## src/rtl/intr_pkg.sv

```systemverilog
// Shared types and constants for the interrupt scheduler.
// FSM state encoding, source count, index width, vector layout.
package intr_pkg;

   localparam int NUM_IRQ = 8;
   localparam int IDX_W   = 3;
   localparam int VEC_N   = 16;

   localparam logic [VEC_N-1:0] VEC_BASE_D   = 16'h00F0;
   localparam logic [VEC_N-1:0] VEC_STRIDE_D = 16'h0002;

   typedef enum logic [1:0] {
      IDLE    = 2'd0,
      REQ     = 2'd1,
      SERVICE = 2'd2
   } state_t;

endpackage

```

## src/rtl/intr_prio_enc.sv

```systemverilog
// Fixed-priority encoder, lowest set index wins.
// Ports: req (NUM_IRQ) in; idx (IDX_W), valid out.
module intr_prio_enc
   import intr_pkg::*;
(
   input  logic [NUM_IRQ-1:0] req,
   output logic [IDX_W-1:0]   idx,
   output logic               valid
);

   // Scan high to low so the last hit is the lowest index.
   always_comb begin
      idx = '0;
      for (int i = NUM_IRQ - 1; i >= 0; i--) begin
         if (req[i]) idx = IDX_W'(i);
      end
   end

   assign valid = |req;

endmodule

```

## src/rtl/intr_scheduler.sv

```systemverilog
// Interrupt scheduler: latch, mask, prioritise, offer to datapath.
// Clock/Reset(async low); Irq_req, Int_En, Mask_we/Mask_wdata,
// Inr_Ack, Inr_Done in; Inr_Check, Inr, Inr_Vector, Pending, Busy out.
// INTR_EDGE_EN: edge-detected pending (default build: level mode).
module intr_scheduler
   import intr_pkg::*;
#(
   parameter int               N          = VEC_N,
   parameter logic [N-1:0]     VEC_BASE   = N'(VEC_BASE_D),
   parameter logic [N-1:0]     VEC_STRIDE = N'(VEC_STRIDE_D)
) (
   input  logic               Clock,
   input  logic               Reset,
   input  logic [NUM_IRQ-1:0] Irq_req,
   input  logic               Int_En,
   input  logic               Mask_we,
   input  logic [NUM_IRQ-1:0] Mask_wdata,
   input  logic               Inr_Ack,
   input  logic               Inr_Done,
   output logic               Inr_Check,
   output logic [IDX_W-1:0]   Inr,
   output logic [N-1:0]       Inr_Vector,
   output logic [NUM_IRQ-1:0] Pending,
   output logic               Busy
);

   state_t state_q, state_d;

   logic [NUM_IRQ-1:0] irq_q;
   logic [NUM_IRQ-1:0] mask_q;
   logic [NUM_IRQ-1:0] pending_d;
   logic               en_q;
   logic               load_inr;
   logic               ack_take;
   logic [IDX_W-1:0]   enc_idx;
   logic               enc_valid;

   intr_prio_enc u_enc (
      .req   (Pending & mask_q),
      .idx   (enc_idx),
      .valid (enc_valid)
   );

   always_comb begin
      state_d  = state_q;
      load_inr = 1'b0;
      ack_take = 1'b0;
      unique case (state_q)
         IDLE: begin
            if (en_q && enc_valid) begin
               state_d  = REQ;
               load_inr = 1'b1;
            end
         end
         REQ: begin
            // Ack wins over a same-cycle Done.
            if (Inr_Ack) begin
               state_d  = SERVICE;
               ack_take = 1'b1;
            end
         end
         SERVICE: begin
            if (Inr_Done) state_d = IDLE;
         end
         default: state_d = IDLE;
      endcase
   end

`ifdef INTR_EDGE_EN
   logic [NUM_IRQ-1:0] irq_prev;
   logic [NUM_IRQ-1:0] rise;
   logic [NUM_IRQ-1:0] clr;

   assign rise = irq_q & ~irq_prev;
   assign clr  = ack_take ? (NUM_IRQ'(1) << Inr) : '0;

   // Rise is OR'd after the clear so a same-cycle set survives.
   assign pending_d = (Pending & ~clr) | rise;

   always_ff @(posedge Clock or negedge Reset) begin
      if (!Reset) irq_prev <= '0;
      else        irq_prev <= irq_q;
   end
`else
   assign pending_d = irq_q;
`endif

   always_ff @(posedge Clock or negedge Reset) begin
      if (!Reset) begin
         state_q <= IDLE;
         irq_q   <= '0;
         Pending <= '0;
         mask_q  <= '0;
         en_q    <= 1'b0;
         Inr     <= '0;
      end else begin
         state_q <= state_d;
         irq_q   <= Irq_req;
         Pending <= pending_d;
         en_q    <= Int_En;
         if (Mask_we)  mask_q <= Mask_wdata;
         if (load_inr) Inr    <= enc_idx;
      end
   end

   assign Inr_Check  = (state_q == REQ);
   assign Busy       = (state_q != IDLE);
   assign Inr_Vector = VEC_BASE + N'(Inr) * VEC_STRIDE;

endmodule
```

## config.mk

```make
export PLATFORM = ihp-sg13g2
export DESIGN_NAME = intr_scheduler
export DESIGN_NICKNAME = d
export VERILOG_FILES = /design/src/rtl/intr_pkg.sv /design/src/rtl/intr_prio_enc.sv /design/src/rtl/intr_scheduler.sv
export SDC_FILE = /design/constraint.sdc
export NUM_CORES = 1
export LEC_CHECK = 0
export BUFFER_PORTS_ARGS = -buffer_cell sg13g2_buf_2
export CORE_MARGIN = 22
export CORE_UTILIZATION = 47
export CTS_CLUSTER_DIAMETER = 40
export CTS_CLUSTER_SIZE = 7
export DETAILED_ROUTE_END_ITERATION = 12
export PLACE_DENSITY = 0.78
export SYNTH_ARGS = -nofsm -noshare
export SYNTH_HDL_FRONTEND = slang
export SYNTH_SLANG_ARGS = --single-unit
```

## constraint.sdc

```tcl
create_clock -name Clock -period 0.9 [get_ports Clock]
set_clock_uncertainty 0.05 [all_clocks]
set_input_delay 0.045 -clock Clock [delete_from_list [all_inputs] [get_ports Clock]]
set_output_delay 0.045 -clock Clock [all_outputs]
set_load 0.05 [all_outputs]
```

; ---- Word level (Yosys, flattened, before mapping)
; Cells that the tools add are included.
[op_classes]
shifts = 0
bitwise = 1
addsub = 1
n_div = 0
n_reduce_logical = 5
muxes = 14
n_eq_ne = 5
n_mul = 0
n_lt_le_gt_ge = 0
[ops]
columns = cell, count
row1 = 2-to-1 mux 3 bit, 8
row2 = "adder 8 x 4 -> 9 bit, first input constant", 1
row3 = AND 8 bit, 1
row4 = OR reduction 8 bit, 1
row5 = 2-to-1 mux 2 bit, 3
row6 = "inequality test 2 bit, second input constant", 3
row7 = one-hot mux 2 bit (3 select lines), 1
row8 = AND reduction 3 bit, 1
row9 = "equality test 2 x 1 -> 1 bit, second input constant", 1
row10 = "equality test 2 bit, second input constant", 1
row11 = logical NOT 2 bit, 1
row12 = 2-to-1 mux 1 bit, 2
row13 = nonzero test 2 bit, 1
row14 = logical AND 1 bit, 1
[word_totals]
elab_cells = 32
n_memories = 0
inputBits = 22
ff_bits = 30
mem_bits_rw = 0
latch_bits = 0
romBits = 0
out_inout_bits = 29

; ---- Longest topological paths before layout
; Gate-level depths: netlist of the first run.
[logic_depth]
depth_word = 9
depth_mapped = 4
depth_no_buf = 4

; ---- By module
; Synthesis of the first run repeated with hierarchy kept, for this count alone.
[unflattened]
cells_unflattened = 93
area_unflattened_um2 = 2130.1
[modules_own_cells]
columns = module, instances, seq_area_each_um2, cells_per_inst, area_per_inst_um2
row1 = intr_scheduler, 1, 1469.7, 77, 1975.9
row2 = intr_prio_enc, 1, 0.0, 16, 154.2

; ---- Least setup slack after synthesis of the first run
; Ideal clock, no wire load.
[synth_path]
path_type = register to register
start = register Pending[3]
end = register Inr[0]
required_ps = 721
stages_incl_launch_ff = 5
path_slack_ps = -92
setup_time_ps = 129
arrival_time_ps = 813
cell_sequence = dfrbpq_1 > a22oi_1 > nand4_1 > a21o_1 > o21ai_1
[synth_via]
elab_chain_len = 5
elab_cells_between_ends = 9
[synth_lines]
columns = element, line
row1 = "start, declared", intr_scheduler.sv:23  ; output logic [NUM_IRQ-1:0] Pending,
row2 = "start signal, assigned", intr_scheduler.sv:99  ; Pending <= pending_d;
row3 = AND 8 bit (*), intr_scheduler.sv:39  ; .req (Pending & mask_q),
row4 = OR reduction 8 bit / 2-to-1 mux 3 bit (equally long branches), "intr_prio_enc.sv:19, intr_prio_enc.sv:15"
row5 = logical AND 1 bit / 2-to-1 mux 3 bit (equally long branches), "intr_scheduler.sv:50, intr_prio_enc.sv:15"
row6 = 2-to-1 mux 1 bit / 2-to-1 mux 3 bit (equally long branches), "intr_scheduler.sv:50, intr_prio_enc.sv:15"
row7 = 2-to-1 mux 1 bit / 2-to-1 mux 3 bit (equally long branches), "intr_scheduler.sv:48, intr_prio_enc.sv:15"
row8 = "end signal, assigned", intr_scheduler.sv:102  ; if (load_inr) Inr <= enc_idx;
row9 = "end, declared", intr_scheduler.sv:21  ; output logic [IDX_W-1:0] Inr,
; Every way passes the cells marked *; elsewhere a longest branch is shown, timed or not.
; A chain may end at the register's enable or synchronous reset.

; ---- Final worst setup path of the first run
[layout_path]
start = register Pending[1]
end = register Inr[0]
[layout_via]
elab_chain_len = 5
elab_cells_between_ends = 7
[layout_lines]
columns = element, line
row1 = AND 8 bit (*), intr_scheduler.sv:39
row2 = OR reduction 8 bit, intr_prio_enc.sv:19  ; assign valid = |req;
row3 = logical AND 1 bit, intr_scheduler.sv:50  ; if (en_q && enc_valid) begin
row4 = 2-to-1 mux 1 bit, intr_scheduler.sv:50
row5 = 2-to-1 mux 1 bit, intr_scheduler.sv:48  ; unique case (state_q)
; Marked as above.

==> results of run 1 <==
-- routing by layer --
layer   GRT usage, %  share of wire (%)
Metal2          12.6                 55
Metal3          8.14                 45
Metal4             0               0.76
Metal5             0                  0
-- state kept, by name (all words and copies together), names as in the netlist --
| register | count |
|---|---|
| state_q | 2 |
| irq_q | 8 |
| mask_q | 8 |
| en_q | 1 |
| Pending | 8 |
| Inr | 3 |
-- stage by stage --
stage	total power (µW)	TNS [ps]	util, %
after global placement	2880	0	57.3
after floorplan	2670	-10.2	-
after global routing	3660	-4.58	69.4
final	3530	0	69.4
after detailed placement	2900	-4.07	57.3
after CTS	3520	0	68.0
-- synth_stat cells --
cell,n
a21o_1,1
a21oi_1,3
a221oi_1,1
a22oi_1,5
and2_1,2
buf_1,17
dfrbpq_1,30
inv_1,4
mux2_1,7
mux2_2,1
nand2_1,9
nand2b_1,2
nand3_1,1
nand4_1,1
nor2_1,2
nor2b_1,1
o21ai_1,4
or2_1,1
tiehi,1
tielo,1
-- logic make-up (layout without fill, tap and decap cells) --
logic type | count (synthesis) | count (layout) | synth area share, %
DFF | 30 | 30 | 70.8
buffers and inverters | 21 | 90 | 6.99
AOI/OAI and AO/OA | 14 | 14 | 6.98
and+or+nand+nor | 19 | 19 | 7.43
other | 2 | 13 | 0.699
muxes | 8 | 8 | 7.08
-- power by group --
part / internal, µW / total, µW / switching, µW
sequential: 2000 / 2070 / 76.4
combinational: 290 / 877 / 588
clock: 264 / 582 / 318
-- final cells by class --
class | instances | area [µm²]
Sequential cell | 30 | 1490
Fill cell | 179 | 1300
Timing Repair Buffer | 70 | 758
Multi-Input combinational cell | 41 | 457
Clock buffer | 14 | 118
Tie cell | 13 | 94.3
Inverter | 4 | 21.8
Clock inverter | 2 | 10.9
-- final timing paths --
check,from,to,slack [ps],cells after the start
max,Pending[1],Inr[0],30,5
min in group asynchronous,Reset,Pending[3],350,2
min,Mask_we,mask_q[3],60,2
max reg2reg,Pending[1],Inr[0],30,5
min reg2reg,irq_q[0],Pending[0],150,0
max in group asynchronous,Reset,mask_q[5],150,3
-- timing repair --
item / in CTS / in global routing
hold buffers: 20 / 0
setup buffers: 0 / 6
gates resized for setup: 0 / 5
pin swaps: 1 / 4
hold endpoints to repair: 22 / 0
setup endpoints to repair: 1 / 3
==> results.cfg, run 1 <==
[clocking]
cts_max_level = 3
clk_pin_slew_ps = 60
cts_buffer_depth = 2
clock_sinks = 30
root_buffer = buf_2
tritoncts = done
clock_latency_ps = 230
numCtsBuffers = 9

[global_routing]
grt-ovfl-total = 0
grt_pass1_vias = 876
grt_max_degree = 9
grt_use_total_pct = 5.04
grt_pass1_wl_mm = 6.39
antenna_found_initial = 0

[sta]
holdWs_ps = 60.7
min_period_over_period_pct = 97.1
slew_headroom_pct = 91.3
clock.fmax_ghz = 1.14
worst_slack_ps = 26.4
rsz0062_at_grt = true
drv_fanout = 0
hold_viol_final = 0
setup_viol = 0
slew_violations = 0
period_needed_ps = 874
worst_slew_pin_slew_ps = 218

[yosys]
synth.cell_area_um2 = 2080
synth.area.top_cells = dfrbpq_1 71%, mux2_1 6.1%, buf_1 5.9%
yosys_warnings = 1
synth_cell_types = 20
syn_avg_cell_area_um2 = 22.1
yosysSeqAreaShare_pct = 70.8
yosysTopAreaCell = dfrbpq_1
netlist_instances = 94
synth_seq_cells = 30
yosys.area.top_type_share_pct = 70.8

[route]
avgViaCountPerCell = 4.86
postRouteWirelength_mm = 4.34
drt-initial-drc-count = 40
drtPass1Iterations = 4
wl_metal2_mm = 2.37
vias = 846
wl_metal4_um = 33
drc = 0
drtAntennaViolNets = 0
wl_metal3_mm = 1.94
avgRoutedWirePerCell_um = 25.0

[setup_path]
cp_data_required_time_ps = 950
cpPeakStageDelay_ps = 200
crit_path_start_kind = flop
cp_cell_sequence = a22oi_1, nand4_1, buf_2, a21o_1, o21ai_1
cpMaxStageDelayCell = dfrbpq_2
crit_buf_inv = 1
critical_path_class = flop to flop
path_delay_family = compound AO/OA/AOI/OAI gates
cp-end-kind = flop
crit_fanout = 3
crit_arrival_ps = 930

[floorplanning]
core_region_area_um2 = 4260
dieWidth_um = 110
start_util_pct = 48.8
nWellTaps = 0
ioPinCount = 51
dieArea_um2 = 12200
die_h_um = 110
row_count = 17

[finish]
stdcell_count = 174
drive_gt1_share_pct = 36.2
layout_commonest_cell = buf_2
final_cell_mix = 47 x buf_2, 20 x dlygate4sd3_1, 18 x dfrbpq_1
num_antenna_cells = 0
design_area_um2 = 2950
nets = 191
syn2layout_area_growth_pct = 42.2

[place]
dp.cells = 132
place.gp.congestion = 0.545
numPortBuffers = 37
dpl.hpwl_mm = 3.20
dp_slack_ps = -4.07
post_dp_cell_area_um2 = 2440

[power_and_ir_drop]
power_density_nw_per_um2 = 1200
leakage_uw = 0.108
vdd_ir_drop_max_v = 0.0121

[flow_run]
drv_cap = 0

[worst_hold_path]
hp-class = primary input to flop

[run_status]
run_status = finished clean
Power figures use the tool's default switching activity.
==> run 2: changes to the inputs <==
ABC_AREA = 1   (was unset)
CORE_UTILIZATION = 49   (was 47)
CTS_BUF_LIST = sg13g2_buf_16   (was unset)
PLACE_DENSITY = 0.8   (was 0.78)
SYNTH_HIERARCHICAL = 1   (was unset)
==> run 2 against run 1 <==
Net effect: the run now ends with setup timing unresolved; worst hold slack got worse by 31 ps; sequential cell count did not move; sequential power about the same; critical path depth increased by 4; setup slack got worse by 55 ps; critical endpoint is now Inr[2]; global-route usage up 0.26 points; combinational power down 2.7%; via count grew 5.4%; fmax is 5.9% lower; first-iteration DRC count rose by 68%; non-clock buffer count fell by 11; core utilization grew 7.3 points.
==> results.cfg, run 2 <==
[sta]
drv_fanout = 0
hold_viol_final = 0
slew_headroom_pct = 91.9
slew_violations = 0
final.setup.tns_ps = -80.1
period_needed_ps = 929
rsz0062_at_grt = true
setup_viol = 4
worst_slew_pin_slew_ps = 202
worst_slack_ps = -28.6
min_period_over_period_pct = 103
clock.fmax_ghz = 1.08

[run_status]
run_status = complete, but fails checks
violations = setup timing

[finish]
top_regs = Pending x8, irq_q x8, mask_q x8
design_area_um2 = 3310
final_cell_mix = 39 x buf_2, 19 x nand2_2, 16 x dfrbpq_1
num_antenna_cells = 0
syn2layout_area_growth_pct = 48.3
drive_gt1_share_pct = 53.0
layout_commonest_cell = buf_2
fill_cells = 162
stdcell_count = 183
nets = 201

[route]
vias = 892
drtAntennaViolNets = 0
avgViaCountPerCell = 4.87
drt-initial-drc-count = 67
drtPass1Iterations = 4
postRouteWirelength_mm = 4.57
wl_metal2_mm = 2.62
avgRoutedWirePerCell_um = 25.0
drc = 0
wl_metal3_mm = 1.82
wl_metal4_um = 130

[clocking]
tritoncts = done
cts_buffer_depth = 2
numCtsBuffers = 9
clk_pin_slew_ps = 20
root_buffer = buf_16
cts_max_level = 3
clock_sinks = 30
clock_latency_ps = 160

[global_routing]
grt_use_total_pct = 5.30
antenna_found_initial = 0
grt-ovfl-total = 0
grt_pass1_vias = 916
grt_pass1_wl_mm = 6.57
grt_max_degree = 9

[setup_path]
ff2ff_path_depth = 9
critical_path_class = flop to flop
critical_path.startpoint = mask_q[5]
r2r-start = mask_q[5]
worst-path-stages = 9
cp_data_required_time_ps = 890
cp_cell_sequence = nand2_2, inv_2, nor4_2, nand2_1, nand2_2, inv_4, nand2_2, nand2_2, nand2_2
crit_buf_inv = 2
crit_fanout = 4
endpoint = Inr[2]
crit_arrival_ps = 920
cpMaxStageDelayCell = dfrbpq_1
cpPeakStageDelay_ps = 190
path_common_cell = nand2_2
path_delay_family = simple AND/OR/NAND/NOR gates
worst_r2r_endpoint = Inr[2]
r2r_slack_ps = -30
cp-end-kind = flop
crit_path_start_kind = flop

[power_and_ir_drop]
swShare_pct = 23.6
power_density_nw_per_um2 = 1480
combPwrFrac_pct = 17.5
clkPwrFrac_pct = 40.2
pwr-share-seq_pct = 42.4
leakage_uw = 0.0991
p_switching_uw = 1160
vdd_ir_drop_max_v = 0.00926
cell_internal_pwr_uw = 3730

[place]
numPortBuffers = 37
post_dp_cell_area_um2 = 2590
dpl.hpwl_mm = 3.11
place.gp.congestion = 0.511
dp_slack_ps = 17.5
dp.cells = 150

[yosys]
netlist_top_cells_count = 30 x dfrbpq_1, 18 x nand2_1, 16 x buf_1, 16 x inv_1, 8 x mux2_1
yosys_warnings = 4
yosys.area.top_type_share_pct = 65.9
synth_cell_types = 22
yosysSeqAreaShare_pct = 65.9
netlist_instances = 115
yosysTopAreaCell = dfrbpq_1
synth.area.top_cells = dfrbpq_1 66%, mux2_1 6.5%, nand2_1 5.9%
synth.cell_area_um2 = 2230
syn_avg_cell_area_um2 = 19.4
yosysMostFrequentCell = dfrbpq_1
ys.flop_type = dfrbpq_1
synth_seq_cells = 30

[worst_hold_path]
hp-class = primary input to flop
holdPathStages = 2

[floorplanning]
row_count = 17
die_h_um = 111
ioPinCount = 51
core_region_area_um2 = 4320
dieWidth_um = 111
nWellTaps = 0
start_util_pct = 51.7
dieArea_um2 = 12400

[flow_run]
drv_cap = 0
run 2: cell count changes after synthesis, sizes merged, moves of 2 or more:
cell | previous run | this run
inv | 4 | 18
nand3 | 1 | 3
a22oi | 5 | 0
nand2 | 9 | 24
o21ai | 4 | 2
and2 | 2 | 0
run 2: area by class of cell:
class,count,area (µm²),share of cell area [%]
multi-input combinational,48,562,17.0
clock inverter,6,32.7,0.987
clock buffer,9,408,12.3
tie,13,94.3,2.85
inverter,18,127,3.84
sequential,30,1500,45.2
timing repair buffer,59,590,17.8
run 2: cell families (layout without fill, tap and decap cells):
family / after synthesis / after routing / share of synthesized area (%)
and+or+nand+nor: 36 / 36 / 14.7
buffers and inverters: 35 / 92 / 10.4
DFF: 30 / 30 / 65.9
muxes: 8 / 8 / 6.50
AOI/OAI and AO/OA: 4 / 4 / 1.87
other: 2 / 13 / 0.650
run 2: power groups by stage:
| stage | registers, µW | clock network, µW | logic, µW |
|---|---|---|---|
| after detailed placement | 2060 | 0 | 780 |
| after global placement | 2060 | 0 | 761 |
| after CTS | 2060 | 1980 | 817 |
| final | 2070 | 1960 | 853 |
| after global routing | 2080 | 2040 | 904 |
| after floorplan | 2170 | 0 | 464 |
run 2: layer usage:
layer | part of all wire (%) | GRT usage, % | vias to the layer above
Metal1 | - | - | 478
Metal2 | 57 | 14.7 | 387
Metal4 | 2.8 | 0 | 0
Metal5 | 0 | 0 | -
Metal3 | 40 | 7.44 | 27
run 2: worst min-delay path by stage:
stage,from,endpoint,slack (ps)
global route,Mask_wdata[0],mask_q[0],30
global placement,Irq_req[5],irq_q[5],90
finish,Mask_wdata[4],mask_q[4],30
floorplan,Int_En,en_q,30
detailed placement,Irq_req[4],irq_q[4],90
CTS,Mask_wdata[7],mask_q[7],10
run 2: per-stage QoR:
| step | power (µW) | hold slack (ps) | utilization [%] |
|---|---|---|---|
| final | 4890 | 30.1 | 76.6 |
| after global routing | 5030 | 26.7 | 76.6 |
| after floorplan | 2630 | 27.2 | - |
| after global placement | 2820 | 86.3 | 60.0 |
| after CTS | 4850 | 13.3 | 74.4 |
| after detailed placement | 2840 | 86.0 | 60.0 |
run 2: repair_timing:
action                                  4_1_cts  5_1_grt
setup buffers                                 2        6
endpoints found under the setup margin        2        4
hold buffers                                 10        0
endpoints found under the hold margin        10        0
pin swaps                                     3        6
resized for setup                             2       18
cloned                                        0        0
==> run 3: changes to the inputs <==
CTS_BUF_LIST = unset   (was sg13g2_buf_16)
PLACE_DENSITY = 0.83   (was 0.8)
==> run 3 against run 2 <==
Net effect: the run still ends with setup timing unresolved; total power is 28% lower; global-route usage barely moved; sequential share of layout area grew 1.7 points; critical endpoint is now Inr[1]; largest cell class unchanged.
==> results.cfg, run 3 (same netlist as run 2, synthesis figures left out) <==
[run_status]
run_status = complete, but fails checks
violations = setup timing

[setup_path]
cp_data_required_time_ps = 960
r2r_slack_ps = -10
worst_r2r_endpoint = Inr[1]
r2r-start = mask_q[6]
crit_fanout = 4
cp-end-kind = flop
crit_path_start_kind = flop
ff2ff_path_depth = 9
critical_path_class = flop to flop
crit_arrival_ps = 980

[finish]
top_regs = Pending x8, irq_q x8, mask_q x8
fill_cells = 178
final_cell_mix = 45 x buf_2, 20 x dlygate4sd3_1, 19 x buf_1
multi_input_area_um2 = 544
stdcell_count = 197
num_antenna_cells = 0
syn2layout_area_growth_pct = 42.8
layout_commonest_cell = buf_2
postLayoutCoreUtil_pct = 73.8
design_area_um2 = 3190
seqCellArea_um2 = 1500
drive_gt1_share_pct = 46.2
nets = 215

[global_routing]
grt-ovfl-total = 0
use_metal2_pct = 15.1
use_metal4_pct = 0
grt_use_total_pct = 5.33
grt_max_degree = 9
grt_pass1_wl_mm = 6.74
antenna_found_initial = 0
busiest_layer = Metal2
grt_pass1_vias = 946
use_metal3_pct = 7.27

[clocking]
cts_buffer_depth = 2
clock_latency_ps = 240
cts_max_level = 3
tritoncts = done
clk_pin_slew_ps = 60
root_buffer = buf_2
clock_sinks = 30
numCtsBuffers = 9

[power_and_ir_drop]
power_density_nw_per_um2 = 1110
leakage_uw = 0.0987
vdd_ir_drop_max_v = 0.00692

[floorplanning]
nWellTaps = 0
row_count = 17
dieWidth_um = 111
dieArea_um2 = 12400
start_util_pct = 51.7
die_h_um = 111
ioPinCount = 51
core_region_area_um2 = 4320

[route]
drt-initial-drc-count = 57
drc = 0
drtPass1Iterations = 4
drtAntennaViolNets = 0
vias = 909
avgRoutedWirePerCell_um = 23.9
avgViaCountPerCell = 4.61
postRouteWirelength_mm = 4.70

[sta]
hold_viol_final = 0
slew_violations = 0
min_period_over_period_pct = 101
period_needed_ps = 913
worst_slew_pin_slew_ps = 237
setup_viol = 1
worst_slack_ps = -12.8
rsz0062_at_grt = true
drv_fanout = 0
slew_headroom_pct = 90.5
clock.fmax_ghz = 1.10

[place]
post_dp_cell_area_um2 = 2590
dp.cells = 150
dpl.hpwl_mm = 3.38
numPortBuffers = 37
place.gp.congestion = 0.519

[flow_run]
drv_cap = 0

[worst_hold_path]
hp-class = primary input to flop
hold-path-endpoint = mask_q[3]
hp-start = Mask_we
holdPathStages = 2
[run 3: worst max-delay path by stage]
stage / from / end / slack (ps) / cells past startpoint
after floorplan: Pending[0] / Inr[0] / -3 / 10
after global placement: mask_q[5] / Inr[0] / 50 / 10
after detailed placement: mask_q[5] / Inr[2] / -2 / 9
after CTS: Pending[3] / Inr[1] / 2 / 10
after global routing: mask_q[3] / Inr[1] / -40 / 10
final: mask_q[6] / Inr[1] / -10 / 9
[run 3: per-layer routing]
metal	wire length, µm	vias up
Metal4	92	0
Metal3	1670	16
Metal5	0	-
Metal1	-	503
Metal2	2930	390
[run 3: cell type report]
class                           count  area share (%)
Sequential cell                    30            46.9
Timing Repair Buffer               73            25.1
Inverter                           18            4.10
Clock buffer                       13            3.47
Tie cell                           13            2.96
Clock inverter                      2           0.342
Multi-Input combinational cell     48            17.1
[run 3: worst max-delay path, cell delays in order (launching register included)]
cell and delay [ps]:
dfrbpq_2 200, nand2_2 50, inv_4 40, nor4_2 150
nand2_1 90, nand2_2 50, inv_4 30, nand2_2 50
nand2_1 50, nand2_1 40
[run 3: what timing repair did]
item,4_1_cts,5_1_grt
setup buffers,4,8
endpoints found under the setup margin,3,6
resized for setup,2,17
hold buffers,20,0
endpoints found under the hold margin,21,0
pin swaps,2,4
[run 3: power breakdown]
| part | total, µW | switching [µW] | internal [µW] |
|---|---|---|---|
| Clock | 566 | 314 | 252 |
| Combinational | 915 | 588 | 327 |
| Sequential | 2050 | 64.8 | 1990 |
[run 3: stage by stage]
step	hold slack [ps]	worst slack, ps	TNS [ps]	total power [µW]
after global routing	43.9	-40.1	-103	3680
after detailed placement	86.8	-1.69	-1.69	2840
after CTS	57.9	1.87	0	3460
final	68.6	-12.8	-12.8	3530
after floorplan	27.2	-3.15	-9.46	2630
after global placement	86.0	51.9	0	2820
